[config.mk]
export PLATFORM = asap7
export DESIGN_NAME = life_flat
export DESIGN_NICKNAME = d
export VERILOG_FILES = /design/src/rtl/life_if.sv /design/src/rtl/life.sv /design/src/flat_wrapper.sv
export SDC_FILE = /design/constraint.sdc
export NUM_CORES = 1
export LEC_CHECK = 0
export BUFFER_PORTS_ARGS = -buffer_cell BUFx2_ASAP7_75t_R
export CORE_AREA = 1 1 28.2 28.4
export CORNER = TC
export CTS_BUF_LIST = BUFx2_ASAP7_75t_R
export DETAILED_ROUTE_END_ITERATION = 6
export DIE_AREA = 0 0 29.2 29.4
export GPL_TIMING_DRIVEN = 0
export SYNTH_ARGS = -nofsm -noshare
export SYNTH_HDL_FRONTEND = slang
export SYNTH_SLANG_ARGS = --single-unit
[constraint.sdc]
# times in ps, capacitances in fF
create_clock -name clk -period 1300 [get_ports clk]
set_input_delay 130 -clock clk [delete_from_list [all_inputs] [get_ports clk]]
set_output_delay 130 -clock clk [all_outputs]
set_load 3 [all_outputs]
[src/rtl/life_if.sv]
// Seed/generation bundle for the life engine: the seed pattern goes in, the current
// generation comes out. Indexing is [row][col] on both grids.
interface life_if #(
    parameter int ROWS = 10,
    parameter int COLS = 10
);
    logic [ROWS-1:0][COLS-1:0] init;
    logic [ROWS-1:0][COLS-1:0] nextstate;

    modport master (output init, input  nextstate);
    modport slave  (input  init, output nextstate);
endinterface

[src/rtl/life.sv]
// Conway's Game of Life on a ROWS x COLS register grid: one generation per clock edge.
// Define LIFE_TORUS_EN for a wrap-around (toroidal) boundary; the default treats off-grid cells as dead.
module life #(
    parameter int ROWS = 10,
    parameter int COLS = 10
) (
    input  logic  clk,
    input  logic  reset,
    life_if.slave ifc
);

    logic [ROWS-1:0][COLS-1:0] grid_q, grid_d;
    logic [ROWS-1:0][COLS-1:0] next_grid;
    logic                      loaded_q, loaded_d;

    // Each cell gets its own constant neighbour taps, so the wrap/clip choice
    // costs nothing at run time and no variable index is needed.
    for (genvar r = 0; r < ROWS; r++) begin : g_row
        for (genvar c = 0; c < COLS; c++) begin : g_col
            localparam int RU = (r == 0)        ? ROWS - 1 : r - 1;
            localparam int RD = (r == ROWS - 1) ? 0        : r + 1;
            localparam int CL = (c == 0)        ? COLS - 1 : c - 1;
            localparam int CR = (c == COLS - 1) ? 0        : c + 1;
`ifdef LIFE_TORUS_EN
            localparam logic HAS_U = 1'b1;
            localparam logic HAS_D = 1'b1;
            localparam logic HAS_L = 1'b1;
            localparam logic HAS_R = 1'b1;
`else
            localparam logic HAS_U = (r != 0);
            localparam logic HAS_D = (r != ROWS - 1);
            localparam logic HAS_L = (c != 0);
            localparam logic HAS_R = (c != COLS - 1);
`endif
            logic [7:0] nb;
            logic [3:0] n;

            assign nb = {grid_q[RU][CL] & HAS_U & HAS_L,
                         grid_q[RU][c]  & HAS_U,
                         grid_q[RU][CR] & HAS_U & HAS_R,
                         grid_q[r][CL]  & HAS_L,
                         grid_q[r][CR]  & HAS_R,
                         grid_q[RD][CL] & HAS_D & HAS_L,
                         grid_q[RD][c]  & HAS_D,
                         grid_q[RD][CR] & HAS_D & HAS_R};
            assign n  = 4'($countones(nb));

            // Born on exactly 3; survives on 2 or 3.
            assign next_grid[r][c] = (n == 4'd3) | (grid_q[r][c] & (n == 4'd2));
        end
    end

    always_comb begin
        // NOTE: defaults first so every path assigns every output -- no latch inferred.
        grid_d   = grid_q;
        loaded_d = loaded_q;
        if (!loaded_q) begin
            grid_d   = ifc.init;
            loaded_d = 1'b1;
        end else begin
            grid_d   = next_grid;
        end
    end

    // NOTE: non-blocking assignments so all cells update from the same old grid.
    always_ff @(posedge clk or negedge reset) begin
        if (!reset) begin
            grid_q   <= '0;
            loaded_q <= 1'b0;
        end else begin
            grid_q   <= grid_d;
            loaded_q <= loaded_d;
        end
    end

    assign ifc.nextstate = grid_q;

endmodule

[src/flat_wrapper.sv]
// flat-port wrapper written by rule: the top's interface ports become plain ports
module life_flat 
#(
    parameter int ROWS = 10,
    parameter int COLS = 10
)
  (clk, reset, ifc_init, ifc_nextstate);
  life_if #(.ROWS(ROWS), .COLS(COLS)) ifc_i ();
  input  logic clk;
  input  logic reset;
  input wire logic [$bits(ifc_i.init)-1:0] ifc_init;
  output wire logic [$bits(ifc_i.nextstate)-1:0] ifc_nextstate;
  assign ifc_i.init = ifc_init;
  assign ifc_nextstate = ifc_i.nextstate;
  life #(.ROWS(ROWS), .COLS(COLS)) u_core (.clk(clk), .reset(reset), .ifc(ifc_i));
endmodule
Yosys cells after proc, flatten, opt, wreduce, memory -nomap -nowiden
Index checks and enable logic that the tools add are counted.
Widths: inputs -> output; s select.
Storage, ports and cells
  register bits after elaboration: 101
  input port bits: 102
  output and inout bits: 100
  logic and storage cells: 834
Operators by class
  add/sub/neg operators: 422
  eq/ne operators: 200
  muxes and demuxes: 1
  bitwise gates (word level): 200
Operator list (number)
  $eq 4x2->1 const B: 198
  $add 4x4->4: 154
  $add 1x1->2: 162
  $add 2x2->3: 50
  $and 1x1->1: 100
  $mux 100: 1
  $or 1x1->1: 100
  $add 4x1->4: 14
  $add 1x3->4: 7
  $add 1x4->4: 7
  $add 4x2->4: 5
  $add 4x3->4: 5
  $add 2x4->4: 4
  $add 1x2->3: 4
  $add 2x1->3: 4
  $add 3x3->4: 3
  $add 3x4->4: 2
  $eq 3x2->1 const B: 2
  $add 2x3->4: 1

Depth between registers and ports, before layout
Gate-level depths: netlist of run 1.
  depth after elaboration: 7
  gate-level depth with buffers: 12
  gate-level depth less buffers: 9

Least setup slack after synthesis of run 1
No wires, ideal clock.
  kind: register -> register
  from: reg u_core.grid_q (netlist bit u_core.ifc.nextstate[63])
  to: reg u_core.grid_q (netlist bit u_core.ifc.nextstate[62])
  library setup time: 8.8 ps
  data arrival time: 424.7 ps
  required time: 1291.2 ps
  slack: 866.5 ps
  stages on the path, launching flop included: 13
  buffers on the path: 3
  period minus slack after synthesis: 433.5 ps
  cell sequence: DFFASRHQNx1 BUFx4f BUFx2 BUFx2 XNOR2x2 INVx1 FAx1 MAJx2 AND3x1 OR3x1 OA211x2 AO21x1 AO22x1
RTL lines
  start, declared: RTL line life.sv:12  | logic [ROWS-1:0][COLS-1:0] grid_q, grid_d;
  start signal, assigned: RTL line life.sv:71  | grid_q <= grid_d;

==> results.rst, run 1 <==
.. list-table::
   :header-rows: 1

   * - Metric
     - Value
   * - Clock transition time at the flip-flop clock pins of the worst setup and hold paths
     - 61 ps
   * - Number of cells in the design after placement
     - 2590
   * - Data arrival time of the critical path
     - around 560 ps
   * - Layout overhead on the synthesized area
     - 11.14%
   * - Worst setup SP type
     - flip-flop
   * - Number of levels in the clock H-tree
     - 3
   * - Pin slew with the least headroom to its limit
     - ~110 ps
   * - M3 wire length
     - 3.814 mm
   * - Net count reported at finish
     - 2534
   * - Wire per inst
     - 2.917 um
   * - Proportion of register bits with asynchronous set or reset after synthesis
     - 100.0%
   * - DR vias/cell
     - about 7.9
   * - Fmax
     - 2.057 GHz
   * - Sum of negative setup slack
     - 0 ps
   * - Rel. slew slack
     - 65.00%
   * - Remaining DRCs
     - 0
   * - All-Layer GR Usage
     - 10.46%
   * - Clock tree from TritonCTS
     - done
   * - Instance count of the mapped netlist
     - 2033
   * - Post-synth cell types
     - 41
   * - Number of buffers inserted for hold repair after clock tree synthesis
     - 0
   * - GRT overflow
     - 0
   * - Detail Route M4 WL
     - between 700 and 800 um
   * - Required time at the worst-slack endpoint
     - 1377 ps
   * - Cell with the most instances after synthesis
     - XNOR2x2_ASAP7_75t_R
   * - Chain of cells forming the critical path
     - BUFx2 -> BUFx2 -> XNOR2x2 -> INVx1 -> FAx1 -> AO222x2 -> XNOR2x2 -> AND4x1 -> AO21x1
   * - Number of iterations in the first detailed-routing pass
     - 4
   * - Design Area, Final
     - 284.6 sq um
   * - Final clock period utilization by the worst path
     - 37.40%
   * - Largest net degree at the start of global routing
     - 44
   * - Post-detailed-routing wire length
     - 7.602 mm
   * - # clock sinks
     - between 100 and 150
   * - Number of hold violations in the final report
     - 0
   * - Commonest cells post-synth
     - 265 x XNOR2x2_ASAP7_75t_R, 175 x INVx1_ASAP7_75t_R, 166 x BUFx2_ASAP7_75t_R
   * - Yosys reg bits
     - ~100
   * - Slowest stage cell on the critical path
     - FAx1_ASAP7_75t_R
   * - Remaining antenna violation count after routing
     - 0
   * - Worst setup EP type
     - flip-flop
   * - Peak fanout along the critical path
     - 10
   * - Reg-to-Reg End
     - u_core.ifc.nextstate[83]
   * - Post-CTS Setup Repair Bufs
     - 0
   * - Count of input and output buffers
     - 201
   * - R2R Setup Slk
     - 814 ps
   * - TritonCTS buffer count
     - 9
   * - Starting density of the core
     - 34.57%
   * - Area of the die
     - about 860 sq um
   * - Deepest clock path buffer count
     - 2
   * - Last weighted congestion value of the routability-driven placer
     - 0.5945
   * - Setup repair after global routing missed its margin
     - no
   * - Ys Warns
     - 1
   * - Syn avg cell area
     - 0.1259 sq um
   * - First-pass GRT wire length
     - 11.07 mm
   * - Clock root cell
     - BUFx2_ASAP7_75t_R
   * - Count of fill cells added during filler insertion
     - 3736
   * - Number of placed I/O pins
     - 202
   * - Class of the tightest hold or removal check
     - input port to asynchronous set/reset pin
   * - Number of global-route vias before repair
     - approximately 19000
   * - Total via count in the routed design
     - just over 20000
   * - DRT M2 WL
     - between 2 and 3 mm
   * - Starting DRC count in detailed routing
     - 453
   * - Final worst path period need
     - a little under 500 ps
   * - Overall die width
     - roughly 29 um
   * - Crit Reg-Reg Startpoint
     - u_core.ifc.nextstate[84]
   * - Count of placed standard cells in the final layout, fillers left out
     - 2606
   * - Setup violators final
     - 0
   * - Most area-hungry cell type in the Yosys netlist
     - XNOR2x2_ASAP7_75t_R
   * - Quantity of gates resized following cts
     - 0
   * - Combined area of all synthesized cells
     - 256.1 sq um
   * - Sequential-to-total area share from yosys stat
     - about 15%
   * - Pins Over Slew Limit
     - 0
   * - Max-capacitance violation count
     - 0
   * - Depth of the most critical reg-to-reg path
     - 9
   * - Worst Clk Skew
     - 9.556 ps
   * - Run status
     - finished clean
   * - Number of diodes
     - 0
   * - Placeable core region
     - 740.7 sq um
   * - Maximum cell stage delay along the critical path
     - 93 ps
   * - Critical Setup Path Class
     - flip-flop to flip-flop
   * - Largest cells by area after synthesis
     - XNOR2x2_ASAP7_75t_R 17%, DFFASRHQNx1_ASAP7_75t_R 15%, XOR2x2_ASAP7_75t_R 9.4%
   * - Fraction of post-synthesis cell area in the top cell type by area
     - 16.60%
   * - Fraction of final layout cells with drive strength greater than 1
     - between 40% and 50%
   * - DIE HEIGHT
     - 29.40 um
   * - Row cnt
     - between 100 and 150
   * - Clock latency on the worst-skew pair
     - slightly below 90 ps
   * - Placed Instance Area
     - 283.4 sq um
   * - Dominant synthesized flop cell
     - DFFASRHQNx1_ASAP7_75t_R
   * - Post-DP HPWL
     - 5.926 mm
flip-flops by register name, summed over array words and instances (netlist names):
| name | count |
|---|---|
| u_core.loaded_q | 1 |
| u_core.ifc.nextstate | 100 |
cell type report:
class | instances | area [sq um] | share of cell area, %
clock buffer | 9 | 0.6561 | 0.2305
buffer | 181 | 13.62 | 4.785
sequential | 101 | 38.29 | 13.45
multi-input combinational | 1574 | 196.4 | 69.00
tap | 253 | 7.377 | 2.592
clock inverter | 7 | 0.5249 | 0.1844
inverter | 176 | 7.742 | 2.720
tie | 102 | 4.461 | 1.568
timing repair buffer | 203 | 15.56 | 5.466
routing by layer:
layer	up-vias	share of wire, %	track usage [%]
M1	7288	-	-
M2	11980	38	24.57
M3	1322	50	22.01
M4	123	9.5	2.442
M5	2	2.1	1.542
M6	0	0.026	0
M7	-	0	0
cells by family (layout without fill, tap and decap cells):
kind of cell | Yosys count | in the layout | synth area share (%)
AO/OA/AOI/OAI | 481 | 481 | 21.50
AND/OR/NAND/NOR | 501 | 501 | 17.70
adder cells (fa/ha/maj) | 175 | 175 | 11.36
other | 1 | 102 | 0.01708
buffers and inverters | 357 | 576 | 8.342
XOR/XNOR | 417 | 417 | 26.13
flip-flops | 101 | 101 | 14.95
per-stage QoR:
| step | util, % | setup WS, ps | hold slack, ps |
|---|---|---|---|
| 6_report | 38.42 | 813.8 | 36.76 |
| 5_1_grt | 38.42 | 799.7 | 24.35 |
| 4_1_cts | 38.42 | 814.9 | 30.51 |
| 3_5_place_dp | 38.26 | 819.7 | 103.9 |
| 3_3_place_gp | 38.14 | 823.8 | 102.3 |
| 2_1_floorplan | - | 866.5 | 98.24 |
placed cells by master, fill, tap and decap left out, types with 4 or more instances in the layout:
master,count
OR2x2_ASAP7_75t_R,58
OR5x1_ASAP7_75t_R,7
BUFx3_ASAP7_75t_R,11
INVx1_ASAP7_75t_R,175
NAND2x1_ASAP7_75t_R,63
AOI211x1_ASAP7_75t_R,24
NOR2x1_ASAP7_75t_R,146
AOI21x1_ASAP7_75t_R,16
AO221x1_ASAP7_75t_R,30
OR4x1_ASAP7_75t_R,28
AND3x1_ASAP7_75t_R,79
AOI221x1_ASAP7_75t_R,7
DFFASRHQNx1_ASAP7_75t_R,101
AO22x1_ASAP7_75t_R,27
OA211x2_ASAP7_75t_R,84
BUFx2_ASAP7_75t_R,375
OR3x1_ASAP7_75t_R,48
AO222x2_ASAP7_75t_R,4
AND4x1_ASAP7_75t_R,36
OA22x2_ASAP7_75t_R,5
TIEHIx1_ASAP7_75t_R,102
FAx1_ASAP7_75t_R,84
AND2x2_ASAP7_75t_R,29
AO32x1_ASAP7_75t_R,45
XOR2x2_ASAP7_75t_R,150
OAI22x1_ASAP7_75t_R,4
MAJx2_ASAP7_75t_R,91
XNOR2x2_ASAP7_75t_R,265
OAI21x1_ASAP7_75t_R,19
AO21x1_ASAP7_75t_R,150
OA21x2_ASAP7_75t_R,62
worst max-delay path by stage:
stage                                   startpoint                       end  slack, ps
after floorplan           u_core.ifc.nextstate[63]  u_core.ifc.nextstate[62]        866
after global placement    u_core.ifc.nextstate[84]  u_core.ifc.nextstate[83]        824
after detailed placement  u_core.ifc.nextstate[84]  u_core.ifc.nextstate[83]        820
after CTS                 u_core.ifc.nextstate[84]  u_core.ifc.nextstate[83]        815
after global routing      u_core.ifc.nextstate[84]  u_core.ifc.nextstate[83]        800
final                     u_core.ifc.nextstate[84]  u_core.ifc.nextstate[83]        814
worst max-delay path, delay by kind of cell (launching register included):
| family | cells | cell delay, ps |
|---|---|---|
| simple gates | 1 | 31 |
| xor+xnor | 2 | 77 |
| buf+inv | 3 | 105 |
| flops | 1 | 84 |
| compound gates | 2 | 83 |
| fa+ha+maj | 1 | 93 |
Power of run 1 is not shown: default switching activity piles up to over one toggle a cycle in this logic, so the estimate is an artifact.
==> run 2, diff against run 1 <==
- clock period: 1300 -> 400 ps (I/O delays scaled with it)
==> run 2 against run 1 <==
Against the previous run: the flow now finishes with violations (setup timing); critical path depth grew 2; clock skew fell by 0.27 ps; routed wire length up 4.0%; worst setup slack worse by 820 ps; sequential share of layout area down 1.6 points; critical endpoint is now u_core.ifc.nextstate[31].
==> results.rst, run 2 (synthesized netlist as in run 1, its figures left out) <==
.. list-table::
   :header-rows: 1

   * - Metric
     - Value
   * - Clock transition time at the flip-flop clock pins of the worst setup and hold paths
     - 57 ps
   * - Pin slew with the least headroom to its limit
     - 121.0 ps
   * - Number of placed I/O pins
     - 202
   * - Required time at the worst-slack endpoint
     - 487 ps
   * - Class of the tightest hold or removal check
     - input port to flip-flop
   * - Placeable core region
     - 740.7 sq um
   * - Detail Route M4 WL
     - roughly 720 um
   * - Data arrival time of the critical path
     - 498 ps
   * - Count of placed standard cells in the final layout, fillers left out
     - 3070
   * - Max reg flops
     - 100
   * - Remaining DRCs
     - 0
   * - Wire per inst
     - 2.576 um
   * - DIE HEIGHT
     - 29.40 um
   * - First-pass GRT wire length
     - around 12 mm
   * - Reg-to-Reg End
     - u_core.ifc.nextstate[31]
   * - Fraction of final layout cells with drive strength greater than 1
     - between 50 and 60%
   * - M3 wire length
     - between 4 and 5 mm
   * - Crit Reg-Reg Startpoint
     - u_core.ifc.nextstate[22]
   * - Number of global-route vias before repair
     - slightly above 20000
   * - DR vias/cell
     - around 7.4
   * - Most common library cell in the layout ignoring fill and taps
     - BUFx2_ASAP7_75t_R
   * - Worst setup EP type
     - flip-flop
   * - # clock sinks
     - 101
   * - Number of hold violations in the final report
     - 0
   * - Startpoint of the most critical setup path
     - u_core.ifc.nextstate[22]
   * - Final clock period utilization by the worst path
     - 102.7%
   * - Last weighted congestion value of the routability-driven placer
     - ~0.59
   * - CP Capture Point
     - u_core.ifc.nextstate[31]
   * - Clock tree from TritonCTS
     - done
   * - Clock root cell
     - BUFx2_ASAP7_75t_R
   * - Worst setup SP type
     - flip-flop
   * - Remaining antenna violation count after routing
     - 0
   * - Depth of the most critical reg-to-reg path
     - 11
   * - Count of fill cells added during filler insertion
     - ~3800
   * - Sequential cell area in the final layout
     - 38.29 sq um
   * - R2R Setup Slk
     - -11 ps
   * - Count of input and output buffers
     - ~200
   * - Starting density of the core
     - between 30% and 40%
   * - Worst Clk Skew
     - 9.285 ps
   * - Total via count in the routed design
     - 22820
   * - Post-detailed-routing wire length
     - around 7.9 mm
   * - DRT M2 WL
     - 2.959 mm
   * - Fmax
     - ~2.4 GHz
   * - Run status
     - complete, but fails checks
   * - Clock latency on the worst-skew pair
     - 90 ps
   * - GRT overflow
     - 0
   * - All-Layer GR Usage
     - about 11%
   * - Fin worst setup slack
     - -10.84 ps
   * - Number of diodes
     - 0
   * - Rel. slew slack
     - between 60% and 70%
   * - Largest net degree at the start of global routing
     - 44
   * - Final worst path period need
     - 410.8 ps
   * - Setup violators final
     - 3
   * - Starting DRC count in detailed routing
     - 535
   * - Area of the die
     - 858.5 sq um
   * - Net count reported at finish
     - 2998
   * - Number of iterations in the first detailed-routing pass
     - 4
   * - Layout overhead on the synthesized area
     - 26.66%
   * - Deepest clock path buffer count
     - 2
   * - Number of levels in the clock H-tree
     - 3
   * - Critical Setup Path Class
     - flip-flop to flip-flop
   * - Setup repair after global routing missed its margin
     - yes
   * - Area of the multi-input gates
     - 196.4 sq um
   * - Overall die width
     - 29.20 um
   * - TritonCTS buffer count
     - 9
   * - Pins Over Slew Limit
     - 0
   * - Row cnt
     - 101
   * - Most used cells in the layout excluding fill and tap cells
     - 645 x BUFx2_ASAP7_75t_R, 265 x XNOR2x2_ASAP7_75t_R, 171 x BUFx3_ASAP7_75t_R
   * - Number of cells in the design after placement
     - ~2600
   * - Violated checks
     - setup timing
   * - Peak fanout along the critical path
     - 5
   * - Post-DP HPWL
     - 5.946 mm
   * - Max-capacitance violation count
     - 0
==> run 2: changes by cell type in the layout (fill, tap and decap cells not counted), sizes merged <==
cell  delta
BUF    +465
INV      -1
==> run 2: worst min path at each step <==
stage / startpoint / to / slack, ps / cells after the start
floorplan: reset / u_core.ifc.nextstate[0] / 19 / 0
global placement: ifc_init[78] / u_core.ifc.nextstate[78] / 63 / 2
detailed placement: reset / u_core.ifc.nextstate[30] / 55 / 1
CTS: ifc_init[95] / u_core.ifc.nextstate[95] / 2 / 5
global route: ifc_init[72] / u_core.ifc.nextstate[72] / 0.05 / 5
finish: ifc_init[40] / u_core.ifc.nextstate[40] / 11 / 5
==> run 2: worst max-delay path, cell delays in order (launching register included) <==
cell and delay, ps:
DFFASRHQNx1_ASAP7_75t_R 85, BUFx6f_ASAP7_75t_R 30, BUFx12f_ASAP7_75t_R 19, XOR2x2_ASAP7_75t_R 31
FAx1_ASAP7_75t_R 50, BUFx3_ASAP7_75t_R 25, MAJx2_ASAP7_75t_R 33, AND3x1_ASAP7_75t_R 20
OR3x1_ASAP7_75t_R 26, OA211x2_ASAP7_75t_R 36, AO21x1_ASAP7_75t_R 24, AO22x1_ASAP7_75t_R 27
==> run 2: repair_timing <==
item                                    4_1_cts  5_1_grt
hold buffers                                299       30
gates cloned                                  0        2
resized for setup                            41       38
endpoints found under the setup margin       23       35
pin swaps                                    37       49
setup buffers                                64       85
endpoints found under the hold margin       149       30
==> run 2: per-layer routing <==
layer / up-vias / GRT usage [%] / part of all wire (%)
M1: 8215 / - / -
M2: 13040 / 25.55 / 37
M3: 1449 / 23.68 / 52
M4: 115 / 2.056 / 9.2
M5: 0 / 0.9706 / 1.2
M6: 0 / 0 / 0
M7: - / 0 / 0
==> run 2: through the flow <==
stage | TNS, ps | cell area (sq um) | utilization (%) | hold slack, ps | worst slack, ps
finish | -13.85 | 324.3 | 43.78 | 11.17 | -10.84
global route | -54.26 | 324.3 | 43.78 | 0.05136 | -18.69
CTS | -46.16 | 314.1 | 42.41 | 1.609 | -42.91
detailed placement | -537.4 | 285.1 | 38.49 | 54.62 | -48.41
global placement | -451.7 | 284.2 | 38.37 | 63.50 | -47.59
floorplan | -50.66 | 262.2 | - | 18.84 | -13.77
==> run 2: layout make-up <==
class                           instances  area share (%)
Inverter                              176           2.446
Tap cell                              253           2.275
Clock buffer                           10          0.2248
Multi-Input combinational cell       1574           60.55
Buffer                                165           4.909
Sequential cell                       101           11.81
Clock inverter                          6          0.1439
Tie cell                              102           1.376
Timing Repair Buffer                  683           16.27
Power of run 2 is left out for the same reason.
==> run 3, diff against run 2 <==
- ABC_AREA: default -> 1
- BUFFER_PORTS_ARGS: -buffer_cell BUFx2_ASAP7_75t_R -> -buffer_cell BUFx3_ASAP7_75t_R
==> run 3 against run 2 <==
Against the previous run: the flow now finishes without violations; global-route usage fell by 1.6 points; sequential share of layout area rose by 0.51 points; die area did not move; worst setup slack improved by 22 ps; hold slack got worse by 0.14 ps; critical path depth fell by 3; highest routed layer unchanged.
==> results.rst, run 3 <==
.. list-table::
   :header-rows: 1

   * - Metric
     - Value
   * - Pins Over Slew Limit
     - 0
   * - Commonest cells post-synth
     - 364 x XOR2x2_ASAP7_75t_R, 266 x NOR2x1_ASAP7_75t_R, 248 x INVx1_ASAP7_75t_R
   * - Proportion of register bits with asynchronous set or reset after synthesis
     - 100.0%
   * - Core utilization of the finished layout
     - 41.97%
   * - Reg-to-Reg End
     - u_core.ifc.nextstate[18]
   * - TritonCTS buffer count
     - 9
   * - Post-detailed-routing wire length
     - 6.607 mm
   * - Pin slew with the least headroom to its limit
     - between 100 and 150 ps
   * - Number of global-route vias before repair
     - 18320
   * - Yosys reg bits
     - 101
   * - Count of fill cells added during filler insertion
     - 3906
   * - Syn avg cell area
     - 0.1239 sq um
   * - Number of placed I/O pins
     - 202
   * - Depth of the most critical reg-to-reg path
     - 8
   * - GRT overflow
     - 0
   * - Row cnt
     - between 100 and 150
   * - Worst setup SP type
     - flip-flop
   * - DIE HEIGHT
     - 29.40 um
   * - Instance count of the mapped netlist
     - 2070
   * - Class of the tightest hold or removal check
     - input port to flip-flop
   * - Crit Reg-Reg Startpoint
     - u_core.ifc.nextstate[7]
   * - Run status
     - finished clean
   * - Largest net degree at the start of global routing
     - 48
   * - Max-capacitance violation count
     - 0
   * - Clock transition time at the flip-flop clock pins of the worst setup and hold paths
     - 57 ps
   * - Last weighted congestion value of the routability-driven placer
     - around 0.57
   * - Final clock period utilization by the worst path
     - between 90% and 100%
   * - Number of hold violations in the final report
     - 0
   * - Sequential-to-total area share from yosys stat
     - 14.92%
   * - Number of levels in the clock H-tree
     - 3
   * - # clock sinks
     - 101
   * - Total via count in the routed design
     - 19620
   * - Most common library cell in the layout ignoring fill and taps
     - XOR2x2_ASAP7_75t_R
   * - Number of iterations in the first detailed-routing pass
     - 3
   * - Post-CTS Setup Repair Bufs
     - 0
   * - Post-synth cell types
     - 39
   * - Fmax
     - 2.571 GHz
   * - Max reg flops
     - 100
   * - Worst setup EP type
     - flip-flop
   * - Most used cells in the layout excluding fill and tap cells
     - 364 x XOR2x2_ASAP7_75t_R, 362 x BUFx2_ASAP7_75t_R, 266 x NOR2x1_ASAP7_75t_R
   * - Wire per inst
     - 2.234 um
   * - CP Capture Point
     - u_core.ifc.nextstate[18]
   * - Post-DP HPWL
     - 5.243 mm
   * - Setup violators final
     - 0
   * - Clock root cell
     - BUFx2_ASAP7_75t_R
   * - Count of input and output buffers
     - 201
   * - Worst Clk Skew
     - 8.539 ps
   * - Net count reported at finish
     - 2886
   * - Critical Setup Path Class
     - flip-flop to flip-flop
   * - Rel. slew slack
     - 63.46%
   * - Most area-hungry cell type in the Yosys netlist
     - XOR2x2_ASAP7_75t_R
   * - Peak fanout along the critical path
     - 7
   * - Sequential cell area in the final layout
     - 38.29 sq um
   * - Layout overhead on the synthesized area
     - 21.19%
   * - Final worst path period need
     - 388.9 ps
   * - All-Layer GR Usage
     - a little under a tenth
   * - Detail Route M4 WL
     - 434 um
   * - Setup repair after global routing missed its margin
     - no
   * - Area of the multi-input gates
     - 196.0 sq um
   * - DR vias/cell
     - 6.631
   * - R2R Setup Slk
     - around 11 ps
   * - Largest cells by area after synthesis
     - XOR2x2_ASAP7_75t_R 23%, DFFASRHQNx1_ASAP7_75t_R 15%, NOR2x1_ASAP7_75t_R 9.1%
   * - Clock tree from TritonCTS
     - done
   * - Number of diodes
     - 0
   * - Fraction of post-synthesis cell area in the top cell type by area
     - 22.76%
   * - Overall die width
     - 29.20 um
   * - Required time at the worst-slack endpoint
     - around 470 ps
   * - Dominant synthesized flop cell
     - DFFASRHQNx1_ASAP7_75t_R
   * - Deepest clock path buffer count
     - 2
   * - Ys Warns
     - 1
   * - Combined area of all synthesized cells
     - ~260 sq um
   * - Cell with the most instances after synthesis
     - XOR2x2_ASAP7_75t_R
   * - Area of the die
     - 858.5 sq um
   * - Clock latency on the worst-skew pair
     - 84 ps
   * - M3 wire length
     - 3.311 mm
   * - First-pass GRT wire length
     - 10.02 mm
   * - Data arrival time of the critical path
     - 459 ps
   * - Startpoint of the most critical setup path
     - u_core.ifc.nextstate[7]
   * - DRT M2 WL
     - 2.688 mm
   * - Placeable core region
     - 740.7 sq um
   * - Sum of negative setup slack
     - 0 ps
   * - Starting density of the core
     - about a third
   * - Remaining DRCs
     - 0
   * - Fraction of final layout cells with drive strength greater than 1
     - 47.13%
   * - Top sig layer
     - M5
   * - Remaining antenna violation count after routing
     - 0
   * - Starting DRC count in detailed routing
     - ~260
run 3: cell count changes in the layout (fill, tap and decap cells not counted), moves of 62 or more:
cell	delta
AND2x2_ASAP7_75t_R	+72
AND3x1_ASAP7_75t_R	-62
BUFx2_ASAP7_75t_R	-283
INVx1_ASAP7_75t_R	+82
MAJx2_ASAP7_75t_R	-83
NAND2x1_ASAP7_75t_R	+99
NOR2x1_ASAP7_75t_R	+120
OA211x2_ASAP7_75t_R	-75
OAI21x1_ASAP7_75t_R	+113
XNOR2x2_ASAP7_75t_R	-204
XOR2x2_ASAP7_75t_R	+214
run 3: metrics by stage:
| stage | setup WS, ps | hold slack [ps] | instance area, sq um | instances |
|---|---|---|---|---|
| after global routing | 0.3925 | 0.006259 | 310.9 | 2958 |
| after CTS | 10.97 | 0.6503 | 309.5 | 2939 |
| after detailed placement | 17.94 | 47.54 | 286.8 | 2627 |
| after floorplan | 41.93 | 18.84 | 261.0 | 2171 |
| final | 11.08 | 11.02 | 310.9 | 2958 |
| after global placement | 22.02 | 61.32 | 285.9 | 2625 |
run 3: cell type report:
type / instances / share of cell area, %
Buffer: 109 / 3.484
Tap cell: 253 / 2.373
Clock inverter: 6 / 0.1219
Sequential cell: 101 / 12.32
Inverter: 257 / 3.667
Clock buffer: 10 / 0.2345
Timing Repair Buffer: 518 / 13.33
Multi-Input combinational cell: 1602 / 63.04
Tie cell: 102 / 1.435
run 3: critical path, stage by stage (launching register included):
cell	delay, ps
DFFASRHQNx1_ASAP7_75t_R	80
BUFx2_ASAP7_75t_R	42
XOR2x2_ASAP7_75t_R	43
FAx1_ASAP7_75t_R	56
FAx1_ASAP7_75t_R	61
OA21x2_ASAP7_75t_R	29
AND3x1_ASAP7_75t_R	24
AND2x2_ASAP7_75t_R	20
AO22x1_ASAP7_75t_R	21
run 3: how the worst min path moves through the flow:
stage,start,end,cells past startpoint
after floorplan,reset,u_core.ifc.nextstate[0],0
after global placement,ifc_init[81],u_core.ifc.nextstate[81],3
after detailed placement,reset,u_core.ifc.nextstate[9],1
after CTS,ifc_init[87],u_core.ifc.nextstate[87],6
after global routing,ifc_init[99],u_core.ifc.nextstate[99],5
final,ifc_init[12],u_core.ifc.nextstate[12],6
run 3: cells by family (layout without fill, tap and decap cells):
kind of cell    Yosys count  in the layout  share of synthesized area (%)
other cells               1            102                        0.01705
fa+ha+maj                92             92                          7.093
simple gates            581            581                          20.22
compound gates          491            491                          21.63
flops                   101            101                          14.92
xor+xnor                438            438                          27.46
buf+inv                 366            900                          8.662
run 3: repair_timing:
| item | in CTS | in global routing |
|---|---|---|
| resized for setup | 0 | 1 |
| hold buffers | 296 | 19 |
| hold endpoints to repair | 201 | 19 |
| endpoints found under the setup margin | 0 | 1 |
run 3: layer usage:
layer	GRT usage, %	vias up
M3	19.40	892
M4	1.541	155
M7	0	-
M6	0	0
M1	-	7453
M2	22.04	11120
M5	2.080	0
Power of run 3 is left out for the same reason.
